File: config.mk
export PLATFORM = asap7
export DESIGN_NAME = mem_datos_arbiter
export DESIGN_NICKNAME = d
export VERILOG_FILES = /design/src/rtl/mem_arb_pkg.sv /design/src/rtl/mem_arb_pick.sv /design/src/rtl/mem_datos_arbiter.sv
export SDC_FILE = /design/constraint.sdc
export NUM_CORES = 1
export LEC_CHECK = 0
export BUFFER_PORTS_ARGS = -buffer_cell BUFx4_ASAP7_75t_R
export CORE_UTILIZATION = 52
export CORNER = TC
export CTS_BUF_LIST = BUFx2_ASAP7_75t_R
export CTS_CLUSTER_SIZE = 25
export DETAILED_ROUTE_END_ITERATION = 10
export PLACE_DENSITY_LB_ADDON = 0.12
export SETUP_SLACK_MARGIN = 50.0
export SKIP_LAST_GASP = 1
export SLEW_MARGIN = 0
export SYNTH_ARGS = -nofsm -noshare
export SYNTH_HDL_FRONTEND = slang
export SYNTH_HIERARCHICAL = 1
export SYNTH_MINIMUM_KEEP_SIZE = 0
export SYNTH_SLANG_ARGS = --single-unit
File: constraint.sdc
# times in ps, capacitances in fF
create_clock -name CLK -period 580 [get_ports CLK]
set_clock_uncertainty 20 [all_clocks]
set_input_delay 58 -clock CLK [delete_from_list [all_inputs] [get_ports CLK]]
set_output_delay 58 -clock CLK [all_outputs]
set_load 1 [all_outputs]
File: src/rtl/mem_arb_pkg.sv
// Shared types and constants for the Mem_Datos arbiter: FSM states, port ids, default widths.
// Latency: n/a (declarations only).
// Backpressure: n/a.
package mem_arb_pkg;

    typedef enum logic [1:0] {
        IDLE = 2'd0,
        BUSY = 2'd1,
        RESP = 2'd2
    } arb_state_t;

    typedef logic port_id_t;

    localparam port_id_t PORT_CPU = 1'b0;
    localparam port_id_t PORT_AUX = 1'b1;

    localparam int DEF_ADDR_W    = 32;
    localparam int DEF_DATA_W    = 32;
    localparam int DEF_MEM_WORDS = 256;

endpackage

File: src/rtl/mem_arb_pick.sv
// Two-way request picker; MEM_ARB_RR_EN selects round-robin tie-break, otherwise port 0 wins ties.
// Latency: combinational, zero cycles.
// Backpressure: none; the loser simply keeps requesting.
module mem_arb_pick
    import mem_arb_pkg::*;
(
    input  logic     req0,
    input  logic     req1,
`ifdef MEM_ARB_RR_EN
    input  port_id_t last,
`endif
    output port_id_t win_id,
    output logic     win_vld
);

    always_comb begin
        win_vld = req0 | req1;
        win_id  = PORT_CPU;
`ifdef MEM_ARB_RR_EN
        // On a tie the port that was not granted last time goes first.
        if (req0 && req1) begin
            win_id = (last == PORT_CPU) ? PORT_AUX : PORT_CPU;
        end else if (req1) begin
            win_id = PORT_AUX;
        end
`else
        if (!req0 && req1) begin
            win_id = PORT_AUX;
        end
`endif
    end

endmodule

File: src/rtl/mem_datos_arbiter.sv
// Shares single-port Mem_Datos between the load/store unit (port 0) and an aux master (port 1); MEM_ARB_RR_EN = round-robin ties.
// Latency: req sampled at E0, gnt during E0..E1, rvalid during E1..E2; one transaction per two cycles, RESP->BUSY back-to-back.
// Backpressure: requesters hold req until their gnt; the losing port waits, a req still high in RESP is a new request.
module mem_datos_arbiter
    import mem_arb_pkg::*;
#(
    parameter int ADDR_W    = DEF_ADDR_W,
    parameter int DATA_W    = DEF_DATA_W,
    parameter int MEM_WORDS = DEF_MEM_WORDS
) (
    input  logic              CLK,
    input  logic              RST,
    input  logic              req0,
    input  logic              we0,
    input  logic [ADDR_W-1:0] addr0,
    input  logic [DATA_W-1:0] wdata0,
    input  logic              req1,
    input  logic              we1,
    input  logic [ADDR_W-1:0] addr1,
    input  logic [DATA_W-1:0] wdata1,
    output logic              gnt0,
    output logic              gnt1,
    output logic              rvalid0,
    output logic              rvalid1,
    output logic [DATA_W-1:0] rdata0,
    output logic [DATA_W-1:0] rdata1,
    output logic              err0,
    output logic              err1,
    output logic [ADDR_W-1:0] mem_addr,
    output logic [DATA_W-1:0] mem_wdata,
    output logic              mem_we,
    input  logic [DATA_W-1:0] mem_rdata
);

    arb_state_t        state_q;
    port_id_t          port_q;
    logic              we_q;
    logic              in_range_q;
    logic [ADDR_W-1:0] addr_q;
    logic [DATA_W-1:0] wdata_q;
    logic [DATA_W-1:0] rdata_q;

    port_id_t          win_id;
    logic              win_vld;
    logic              sel_we;
    logic              sel_in_range;
    logic [ADDR_W-1:0] sel_addr;
    logic [DATA_W-1:0] sel_wdata;

`ifdef MEM_ARB_RR_EN
    port_id_t          last_q;
`endif

    mem_arb_pick u_pick (
        .req0    (req0),
        .req1    (req1),
`ifdef MEM_ARB_RR_EN
        .last    (last_q),
`endif
        .win_id  (win_id),
        .win_vld (win_vld)
    );

    always_comb begin
        sel_we    = we0;
        sel_addr  = addr0;
        sel_wdata = wdata0;
        if (win_id == PORT_AUX) begin
            sel_we    = we1;
            sel_addr  = addr1;
            sel_wdata = wdata1;
        end
    end

    // Widen both sides so the bound check cannot wrap for narrow address buses.
    assign sel_in_range = (64'(sel_addr) < 64'(MEM_WORDS));

    always_ff @(posedge CLK) begin
        if (RST) begin
            state_q    <= IDLE;
            port_q     <= PORT_CPU;
            we_q       <= 1'b0;
            in_range_q <= 1'b0;
            addr_q     <= '0;
            wdata_q    <= '0;
            rdata_q    <= '0;
`ifdef MEM_ARB_RR_EN
            last_q     <= PORT_AUX;
`endif
        end else begin
            case (state_q)
                IDLE, RESP: begin
                    if (win_vld) begin
                        state_q    <= BUSY;
                        port_q     <= win_id;
                        we_q       <= sel_we;
                        in_range_q <= sel_in_range;
                        addr_q     <= sel_addr;
                        wdata_q    <= sel_wdata;
`ifdef MEM_ARB_RR_EN
                        last_q     <= win_id;
`endif
                    end else begin
                        state_q <= IDLE;
                    end
                end
                BUSY: begin
                    // Writes and out-of-range reads return zero, so only in-range reads keep memory data.
                    rdata_q <= (!we_q && in_range_q) ? mem_rdata : '0;
                    state_q <= RESP;
                end
                default: state_q <= IDLE;
            endcase
        end
    end

    logic busy;
    logic resp;

    assign busy = (state_q == BUSY);
    assign resp = (state_q == RESP);

    assign gnt0    = busy && (port_q == PORT_CPU);
    assign gnt1    = busy && (port_q == PORT_AUX);
    assign rvalid0 = resp && (port_q == PORT_CPU);
    assign rvalid1 = resp && (port_q == PORT_AUX);
    assign err0    = rvalid0 && !in_range_q;
    assign err1    = rvalid1 && !in_range_q;
    assign rdata0  = rvalid0 ? rdata_q : '0;
    assign rdata1  = rvalid1 ? rdata_q : '0;

    assign mem_addr  = busy ? addr_q  : '0;
    assign mem_wdata = busy ? wdata_q : '0;
    assign mem_we    = busy && we_q && in_range_q;

endmodule

---- Word level (Yosys, flattened, before mapping) ----
Cells that the tools add are included.
word-level totals
  memories ................................ 0
  output and inout bits ................... 135
  word-level logic and storage cells ...... 39
  RAM bits ................................ 0
  register bits after elaboration ......... 101
  ROM bits ................................ 0
  bits in latches ......................... 0
cells by class
  equality and inequality tests ........... 2
  shift-type cells ........................ 0
  multipliers ............................. 0
  bitwise gates (word level) .............. 2
  divide/modulo/power cells ............... 0
  reduce and logical (&&, ||, !) cells .... 16
  multiplexer cells ....................... 11
  order comparisons ....................... 1
  $add $sub $neg .......................... 0
operators by type and width
  operator             number
  $mux 32              7
  $lt 32x9->1 const B  1
  $logic_and 1x1->1    10
  $pmux 2 s2           1
  $logic_not 1->1      3
  $mux 1               3
  $eq 2x1->1 const B   1
  $eq 2x2->1 const B   1
  $logic_not 2->1      1
  $reduce_and 2->1     1
  $reduce_or 2->1      1
  $not 1->1            1
  $or 1x1->1           1

---- Logic depth before layout (Yosys ltp) ----
Gate-level depths: netlist of run 1.
  depth in word-level cells ............... 5
  gate-level depth with buffers ........... 7
  depth with buffers taken out ............ 6

---- Modules after synthesis ----
Netlist of run 1, hierarchy kept.
by module, submodules not included
  module             area an instance (um^2)  cells an instance  instances
  mem_datos_arbiter  82.552                   690                1
  mem_arb_pick       0.379                    3                  1

---- Least setup slack after synthesis of run 1 ----
No wires, ideal clock.
  path kind ............................... flip-flop to output port
  start ................................... reg state_q[0]
  end ..................................... out mem_addr[12]
  arrival time ............................ 196.3 ps
  setup slack ............................. 305.7 ps
  buffers on the path ..................... 2
  cell stages (with the launch flop) ...... 6
  cell sequence ........................... DFFHQNx1 > INVx1 > NAND2x1 > BUFx3 > BUFx3 > NOR2x1
between the ends
  cells in the longest elaborated chain, start to end .. 2
ends and longest elaborated chain
  element                 line                      RTL
  start, declared         mem_datos_arbiter.sv:35   arb_state_t state_q;
  start signal, assigned  mem_datos_arbiter.sv:80   state_q <= IDLE;
  start signal, assigned  mem_datos_arbiter.sv:94   state_q <= BUSY;
  start signal, assigned  mem_datos_arbiter.sv:104  state_q <= IDLE;
  $eq 2x1->1              mem_datos_arbiter.sv:120  assign busy = (state_q == BUSY);
  $mux 32                 mem_datos_arbiter.sv:132  assign mem_addr = busy ? addr_q : '0;
  end, declared           mem_datos_arbiter.sv:29   output logic [ADDR_W-1:0] mem_addr,
No other way between the ends.

---- Final worst setup path of run 1 ----
  start ................................... reg state_q[0]
  end ..................................... out mem_addr[24]
Same word-level chain as after synthesis.

==> metrics, run 1 <==
post-DR wirelength/cell 1.99 um; M3 WL about 1000 um; root buf cell BUFx2; cts bufs inserted 9; clock latency on the worst-skew pair 71 ps; #FFs+latches synth 101; CTS tree built; drt via density 6.71; # setup viols final 0; Routed Antenna Nets 0; CP Launch Type flip-flop; crit path DAT slightly below 400 ps; Place WS 202 ps; Post-Synthesis Cells approximately 690; share of the synthesized area in the top cell type between 30% and 40%; top cells by count, synth NOR2x1 (132), DFFHQNx1 (101), AND2x2 (96); Max clock buf depth 2; initial DRC count 150; status complete, no violations; wl on M2 729 um; core area around 160 um^2; max frequency 2160 MHz; sequential area share after synthesis 35.5%; ant diodes 0; synthesis warning total 33; Hold Path Depth 4; top-count cell post-synth NOR2x1; Setup crit end kind output port; Cell Count Post-Placement 1034; max-slew violations 0; routability congestion estimate 0.579; endpoints failing hold 0; Hold WC Path Type in -> reg; Reg-to-Reg End rdata_q[8]$_SDFFE_PP0P_; std cell rows 46; Synthesized Nets 859; Worst Path Required 502 ps; H-tree levels 3; synthesized area 82.9 um^2; post-route insts no fill about 1.1k; Area contributors post-synth DFFHQNx1 (36%), NOR2x1 (14%), AND2x2 (10%); Overflow after GRT 0; setup ws final 116 ps; worst vdd ir 1.40 mV; Initial Utilization 53.1%; RSZ-0062 raised after global routing no; DRC 0; Detailed Route WL 2160 um; NumNets Final roughly 1.2k; critical path type reg -> out; top_reg_cell synth DFFHQNx1; P&R area growth vs syn 39.9%; M4 WL 300 um; clk slew on worst S/H paths 46 ps; Final Core Density around 74%; vias 7274; fillers 800; ys async rst share 0%; PwrDens roughly 3800 nW/um^2; # IOs 301; leakage 117 nW; WHS about 13 ps; Crit Path Max Fanout 60; Die W 14.6 um; Final period util 80.0%; Max Cap Viol 0; # port buffers 300; post-CTS setup buffer count 0; vias in the first global route a little under 7k; die height ~15 um; first-pass GRT wire length between 3000 and 4000 um; post-DP HPWL 1670 um; syn_area_per_cell 0.120 um^2; full die area 214 um^2; CTS-repair resized insts 0; Rel. slew slack 18.9%; Fin Setup TNS 0 ps; aggregate global-route resource usage between 10% and 20%; Worst Hold Path EP addr_q[13]$_SDFFE_PP0P_; pin count of the biggest net entering global routing 65; HP Start addr1[13]; Final min period 464 ps; DR pass1 iterations 4; Reg-to-Reg Start state_q[0]$_SDFF_PP0_; fraction of layout cells with a size suffix above 1 53.2%; count of cell types in the netlist 26; clk sinks around 100; Hold Buf Count CTS 5; flop2flop setup slack 245 ps; R2R cell count 5; area leader, netlist DFFHQNx1; Worst Tran Pin Value 260 ps
## metrics by stage
stage               instance area, um^2  power [mW]
floorplan                          82.9       0.313
global placement                    112       0.357
detailed placement                  112       0.358
CTS                                 114       0.441
global route                        116       0.456
finish                              116       0.443
## report_power, final
group / internal (mW) / switching, mW / total (mW)
registers: 0.221 / 0.0117 / 0.233
clock network: 0.0223 / 0.0672 / 0.0895
logic: 0.0715 / 0.0492 / 0.121
total: 0.315 / 0.128 / 0.443
## how the worst max path moves through the flow
| stage | start | to | cells past startpoint |
|---|---|---|---|
| final | state_q[0]$_SDFF_PP0_ | mem_addr[24] | 5 |
| after floorplan | state_q[0]$_SDFF_PP0_ | mem_addr[12] | 5 |
| after detailed placement | req0 | in_range_q$_SDFFE_PP0P_ | 7 |
| after global routing | state_q[0]$_SDFF_PP0_ | mem_wdata[1] | 5 |
| after global placement | req0 | in_range_q$_SDFFE_PP0P_ | 7 |
| after CTS | state_q[0]$_SDFF_PP0_ | mem_wdata[24] | 5 |
## cell type report
type                       instances  area, um^2  area share, %
clock buffer                      11       0.802          0.691
clock inverter                     5       0.350          0.302
timing repair buffer             343        33.9           29.2
sequential                       101        29.5           25.4
tap                               92        2.68           2.31
multi-input combinational        486        46.8           40.3
inverter                          46        2.06           1.77
## registers in the layout (all words and copies together) (netlist names)
| signal | count |
|---|---|
| addr_q | 32 |
| in_range_q | 1 |
| port_q | 1 |
| rdata_q | 32 |
| state_q | 2 |
| wdata_q | 32 |
| we_q | 1 |
## per-layer routing
layer	track usage (%)	share of wire, %	vias up
M6	0	0	0
M3	22.4	45	535
M1	-	-	2879
M4	6.18	14	172
M5	5.35	7.1	0
M2	24.6	34	3688
M7	0	0	-
## worst max-delay path: stages, from the launching register on
cell	delay, ps
DFFHQNx1	68
INVx1	28
NAND2x1	22
BUFx3	70
NOR2x1	35
BUFx4	38
## cell families (layout without fill, tap and decap cells)
family / after synthesis / after routing / synth area share (%)
simple gates: 317 / 317 / 34.0
compound gates: 169 / 169 / 22.4
buf+inv: 106 / 405 / 8.09
flops: 101 / 101 / 35.5
## placed cells by master (no fill, tap or decap)
| cell type | n |
|---|---|
| OA211x2 | 67 |
| BUFx4 | 300 |
| OR2x6 | 1 |
| INVx5 | 1 |
| AO22x1 | 32 |
| BUFx2 | 45 |
| AND3x1 | 3 |
| AO32x1 | 1 |
| OR5x1 | 8 |
| AOI22x1 | 1 |
| AND2x4 | 1 |
| AOI211x1 | 3 |
| OR3x1 | 3 |
| NOR2x1 | 132 |
| AO32x2 | 1 |
| AO21x1 | 62 |
| INVx2 | 6 |
| DFFHQNx1 | 101 |
| AND5x1 | 1 |
| INVx1 | 43 |
| OR4x1 | 2 |
| NAND2x1 | 69 |
| AND4x1 | 1 |
| INVx3 | 1 |
| AND2x2 | 96 |
| OAI21x1 | 2 |
| BUFx3 | 9 |
Note: power is estimated with default switching activity, not from simulation.
==> run 2, diff against run 1 <==
--- a/config.mk
+++ b/config.mk
@@ -6,7 +6,7 @@
 export NUM_CORES = 1
 export LEC_CHECK = 0
 export BUFFER_PORTS_ARGS = -buffer_cell BUFx4_ASAP7_75t_R
-export CORE_UTILIZATION = 52
+export CORE_UTILIZATION = 50
 export CORNER = TC
 export CTS_BUF_LIST = BUFx2_ASAP7_75t_R
 export CTS_CLUSTER_SIZE = 25
==> constraint.sdc (replaced) <==
# times in ps, capacitances in fF
create_clock -name CLK -period 460 [get_ports CLK]
set_clock_uncertainty 20 [all_clocks]
set_input_delay 46 -clock CLK [delete_from_list [all_inputs] [get_ports CLK]]
set_output_delay 46 -clock CLK [all_outputs]
set_load 1 [all_outputs]
==> metrics, run 2 (same netlist as run 1, synthesis figures left out) <==
status complete, no violations; H-tree levels 3; aggregate global-route resource usage about an eighth; std cell rows 47; cell breakdown of the critical path INVx1, OR3x1, BUFx4, NOR2x1, BUFx4; DR pass1 iterations 3; Storage cell area slightly below 30 um^2; DRC 0; # IOs 301; commonest cells after routing, fill and taps aside BUFx4 (302), NOR2x1 (132), BUFx2 (106); Seq pwr share roughly 52%; NumNets Final around 1.2k; cts bufs inserted 9; Detailed Route WL about 2200 um; die height roughly 15 um; core area 163 um^2; post-DR wirelength/cell 1.91 um; CP Launch Type flip-flop; Max clock buf depth 2; placed cell areas 113 um^2; endpoints failing hold 0; flop2flop setup slack 149 ps; critical path type reg -> out; Worst Path Required 394 ps; Finished Cell Area 121 um^2; Rel. slew slack 45.2%; clock share of power 19.8%; most frequent CP cell BUFx4; initial DRC count 153; worst vdd ir 1.83 mV; Sw Share 29.0%; Overflow after GRT 0; pin count of the biggest net entering global routing 83; CP Launch Point state_q[0]$_SDFF_PP0_; Reg-to-Reg End rdata_q[10]$_SDFFE_PP0P_; Initial Utilization 50.8%; Max Cap Viol 0; fraction of layout cells with a size suffix above 1 56.0%; clock latency on the worst-skew pair 71 ps; fillers 794; clk sinks around 100; vias 7464; slowest CP cell DFFHQNx1; routability congestion estimate roughly 0.57; # setup viols final 0; max incr delay on CP 68 ps; PwrDens 4680 nW/um^2; max frequency about 2600 MHz; Int Pwr 402 uW; Worst Hold Path EP addr_q[27]$_SDFFE_PP0P_; combinational fraction of design power 28.4%; leakage around 120 nW; Hold Path Depth 3; Final period util 84.4%; R2R cell count 4; Setup crit end kind output port; root buf cell BUFx2; post-CTS setup buffer count 0; RSZ-0062 raised after global routing no; Die W 14.9 um; clk slew on worst S/H paths 47 ps; # port buffers 300; most common cell after layout, fill and taps aside BUFx4; WHS 7.19 ps; drt via density roughly 6.5; P_sw ~160 uW; post-DP HPWL between 1500 and 2000 um; P&R area growth vs syn 45.6%; vias in the first global route 7054; Crit Path Max Fanout 34; HP Start addr0[27]; Fin Setup TNS 0 ps; Reg-to-Reg Start in_range_q$_SDFFE_PP0P_; CTS tree built; ant diodes 0; Routed Antenna Nets 0; Hold WC Path Type in -> reg; Final min period 388 ps; Top Registers addr_q: 32 flops, rdata_q: 32 flops, wdata_q: 32 flops; first-pass GRT wire length 3430 um; max-slew violations 0; full die area 221 um^2; crit path DAT 322 ps; Worst Tran Pin Value 175 ps; multi-input logic area between 40 and 50 um^2
## run 2: cell type report
type	count	area share, %
multi-input cells	486	38.7
repair buffers	405	32.0
flip-flops and latches	101	24.4
well taps	94	2.27
inverters	46	1.70
clock buffers	10	0.604
clock inverters	6	0.326
## run 2: worst max-delay path by stage
stage | end | depth (start not counted)
after floorplan | mem_addr[12] | 5
after global placement | wdata_q[7]$_SDFFE_PP0P_ | 7
after detailed placement | wdata_q[12]$_SDFFE_PP0P_ | 7
after CTS | rdata1[18] | 5
after global routing | mem_we | 6
final | rdata0[6] | 5
## run 2: per-layer routing
layer	share of wire, %	routed length, um	GRT usage, %
M4	13	279	5.94
M2	36	786	25.3
M3	45	979	21.5
M5	6.6	145	5.25
M7	0	0	0
M6	0	0	0
## run 2: timing repair
item | in CTS | in global routing
hold buffers | 38 | 58
setup endpoints to repair | 0 | 43
resized for setup | 0 | 3
hold endpoints to repair | 36 | 57
## run 2: worst max-delay path, delay by kind of cell (launching register included)
family,cells,cell delay [ps]
buffers and inverters,3,120
flip-flops,1,68
AND/OR/NAND/NOR,2,48
## run 2: through the flow
stage | utilization, % | worst slack, ps | total power, mW | cells
after floorplan | - | 198 | 0.394 | 693
after global placement | 69.0 | 116 | 0.449 | 1036
after detailed placement | 69.0 | 113 | 0.451 | 1036
after CTS | 71.4 | 62.9 | 0.558 | 1090
after global routing | 74.1 | 50.2 | 0.584 | 1148
final | 74.1 | 71.7 | 0.566 | 1148
## run 2: power by group through the flow
stage | combinational (mW) | clock, mW | sequential, mW
final | 0.161 | 0.112 | 0.293
after global routing | 0.168 | 0.121 | 0.294
after CTS | 0.152 | 0.113 | 0.293
after detailed placement | 0.146 | 0 | 0.305
after global placement | 0.145 | 0 | 0.305
after floorplan | 0.0906 | 0 | 0.304
==> run 3, diff against run 2 <==
--- a/config.mk
+++ b/config.mk
@@ -6,7 +6,7 @@
 export NUM_CORES = 1
 export LEC_CHECK = 0
 export BUFFER_PORTS_ARGS = -buffer_cell BUFx4_ASAP7_75t_R
-export CORE_UTILIZATION = 50
+export CORE_UTILIZATION = 45
 export CORNER = TC
 export CTS_BUF_LIST = BUFx2_ASAP7_75t_R
 export CTS_CLUSTER_SIZE = 25
==> constraint.sdc (replaced) <==
# times in ps, capacitances in fF
create_clock -name CLK -period 340 [get_ports CLK]
set_clock_uncertainty 20 [all_clocks]
set_input_delay 34 -clock CLK [delete_from_list [all_inputs] [get_ports CLK]]
set_output_delay 34 -clock CLK [all_outputs]
set_load 1 [all_outputs]
==> metrics, run 3 (same netlist as run 1, synthesis figures left out) <==
initial DRC count about 170; status complete, no violations; Reg-to-Reg End addr_q[17]$_SDFFE_PP0P_; Seq pwr share 49.9%; P&R area growth vs syn 57.3%; ant diodes 0; Final min period 334 ps; Top Registers addr_q: 32 flops, rdata_q: 32 flops, wdata_q: 32 flops; P_sw 233 uW; Worst Hold Path EP addr_q[13]$_SDFFE_PP0P_; Cell Count Post-Placement 1044; wl on M2 888 um; die height 15.6 um; Hold Path Depth 5; slowest CP cell DFFHQNx1; WHS between 5 and 6 ps; vias 7890; commonest cells after routing, fill and taps aside BUFx4 (280), BUFx2 (149), NOR2x1 (113); Hold WC Path Type in -> reg; # port buffers 300; Final period util 98.3%; # setup viols final 0; Setup crit end kind output port; M3 WL between 1000 and 1500 um; post-DR wirelength/cell ~2.0 um; drt via density 6.47; routability congestion estimate 0.577; leakage 138 nW; most common cell after layout, fill and taps aside BUFx4; DR pass1 iterations 3; flop2flop setup slack between 50 and 60 ps; R2R cell count 5; CTS tree built; core area around 180 um^2; Routed Antenna Nets 0; endpoints failing hold 0; CP Buf/Inv Count 3; Die W between 15 and 20 um; root buf cell BUFx2; DRC 0; Worst Tran Pin Value 152 ps; Reg-to-Reg Start state_q[0]$_SDFF_PP0_; critical path type reg -> out; Initial Utilization 46.4%; Int Pwr between 500 and 600 uW; post-DP HPWL roughly 1700 um; clock share of power 18.7%; post-route insts no fill 1220; clk sinks 101; # IOs 301; Max Cap Viol 0; PwrDens 6130 nW/um^2; clock latency on the worst-skew pair 71 ps; Max clock buf depth 2; Crit Path Max Fanout 17; HP Start addr0[13]; max frequency 2990 MHz; pin count of the biggest net entering global routing about 130; delay-heaviest family, CP buffers and inverters; M4 WL about 300 um; fraction of layout cells with a size suffix above 1 60.7%; Worst Path Required roughly 290 ps; max-slew violations 0; aggregate global-route resource usage 12.2%; H-tree levels 3; combinational fraction of design power 31.4%; Overflow after GRT 0; NumNets Final 1283; RSZ-0062 raised after global routing yes; crit path DAT 280 ps; worst vdd ir 2.54 mV; Sw Share 29.1%; cts bufs inserted 9; cell breakdown of the critical path INVx2, OR3x2, BUFx12f, NOR2x1, BUFx4; full die area 243 um^2; vias in the first global route 7888; max incr delay on CP around 66 ps; first-pass GRT wire length between 3000 and 4000 um; std cell rows 49; Detailed Route WL 2470 um; CP Launch Type flip-flop; clk slew on worst S/H paths 47 ps; Rel. slew slack 52.5%
-- run 3: worst max-delay path by stage --
stage,startpoint,endpoint,slack [ps],depth (start not counted)
2_1_floorplan,state_q[0]$_SDFF_PP0_,mem_addr[12],90,5
3_3_place_gp,state_q[0]$_SDFF_PP0_,mem_addr[13],52,5
3_5_place_dp,state_q[0]$_SDFF_PP0_,mem_wdata[8],47,5
4_1_cts,state_q[1]$_SDFF_PP0_,rdata1[17],6,4
5_1_grt,state_q[1]$_SDFF_PP0_,mem_wdata[8],-7,5
6_report,state_q[0]$_SDFF_PP0_,rdata1[13],6,5
-- run 3: area by class of cell --
class	instances	area (um^2)
Inverter	46	2.07
Clock buffer	10	0.729
Clock inverter	6	0.379
Tap cell	98	2.86
Timing Repair Buffer	473	47.0
Fill cell	842	48.2
Sequential cell	101	29.5
Multi-Input combinational cell	486	48.0
-- run 3: metal layers --
layer | up-vias | track usage (%) | part of all wire (%)
M5 | 0 | 4.85 | 5.7
M2 | 4030 | 26.5 | 36
M7 | - | 0 | 0
M1 | 3139 | - | -
M3 | 566 | 23.3 | 46
M4 | 155 | 4.91 | 12
M6 | 0 | 0 | 0
-- run 3: metrics by stage --
| stage | utilization, % | worst slack (ps) | total power [mW] | TNS [ps] | cell area (um^2) |
|---|---|---|---|---|---|
| after floorplan | - | 89.7 | 0.533 | 0 | 82.9 |
| after global placement | 63.4 | 52.0 | 0.610 | 0 | 113 |
| after detailed placement | 63.4 | 46.8 | 0.612 | 0 | 113 |
| after CTS | 72.2 | 6.48 | 0.800 | 0 | 129 |
| after global routing | 73.0 | -6.84 | 0.825 | -309 | 130 |
| final | 73.0 | 5.94 | 0.800 | 0 | 130 |
-- run 3: timing repair --
action,4_1_cts,5_1_grt
gates cloned,11,0
gates resized for setup,70,33
hold endpoints to repair,98,0
pin swaps,4,4
setup endpoints to repair,133,136
hold buffers,139,0
setup buffers,8,2
-- run 3: power groups by stage --
stage	Sequential, mW	Clock, mW	Combinational (mW)
floorplan	0.411	0	0.123
global placement	0.413	0	0.196
detailed placement	0.413	0	0.199
CTS	0.399	0.153	0.247
global route	0.401	0.163	0.262
finish	0.399	0.149	0.251
-- run 3: tightest hold or removal path, delay by kind of cell --
family / cells / cell delay (ps)
buf+inv: 3 / 49
compound gates: 2 / 34
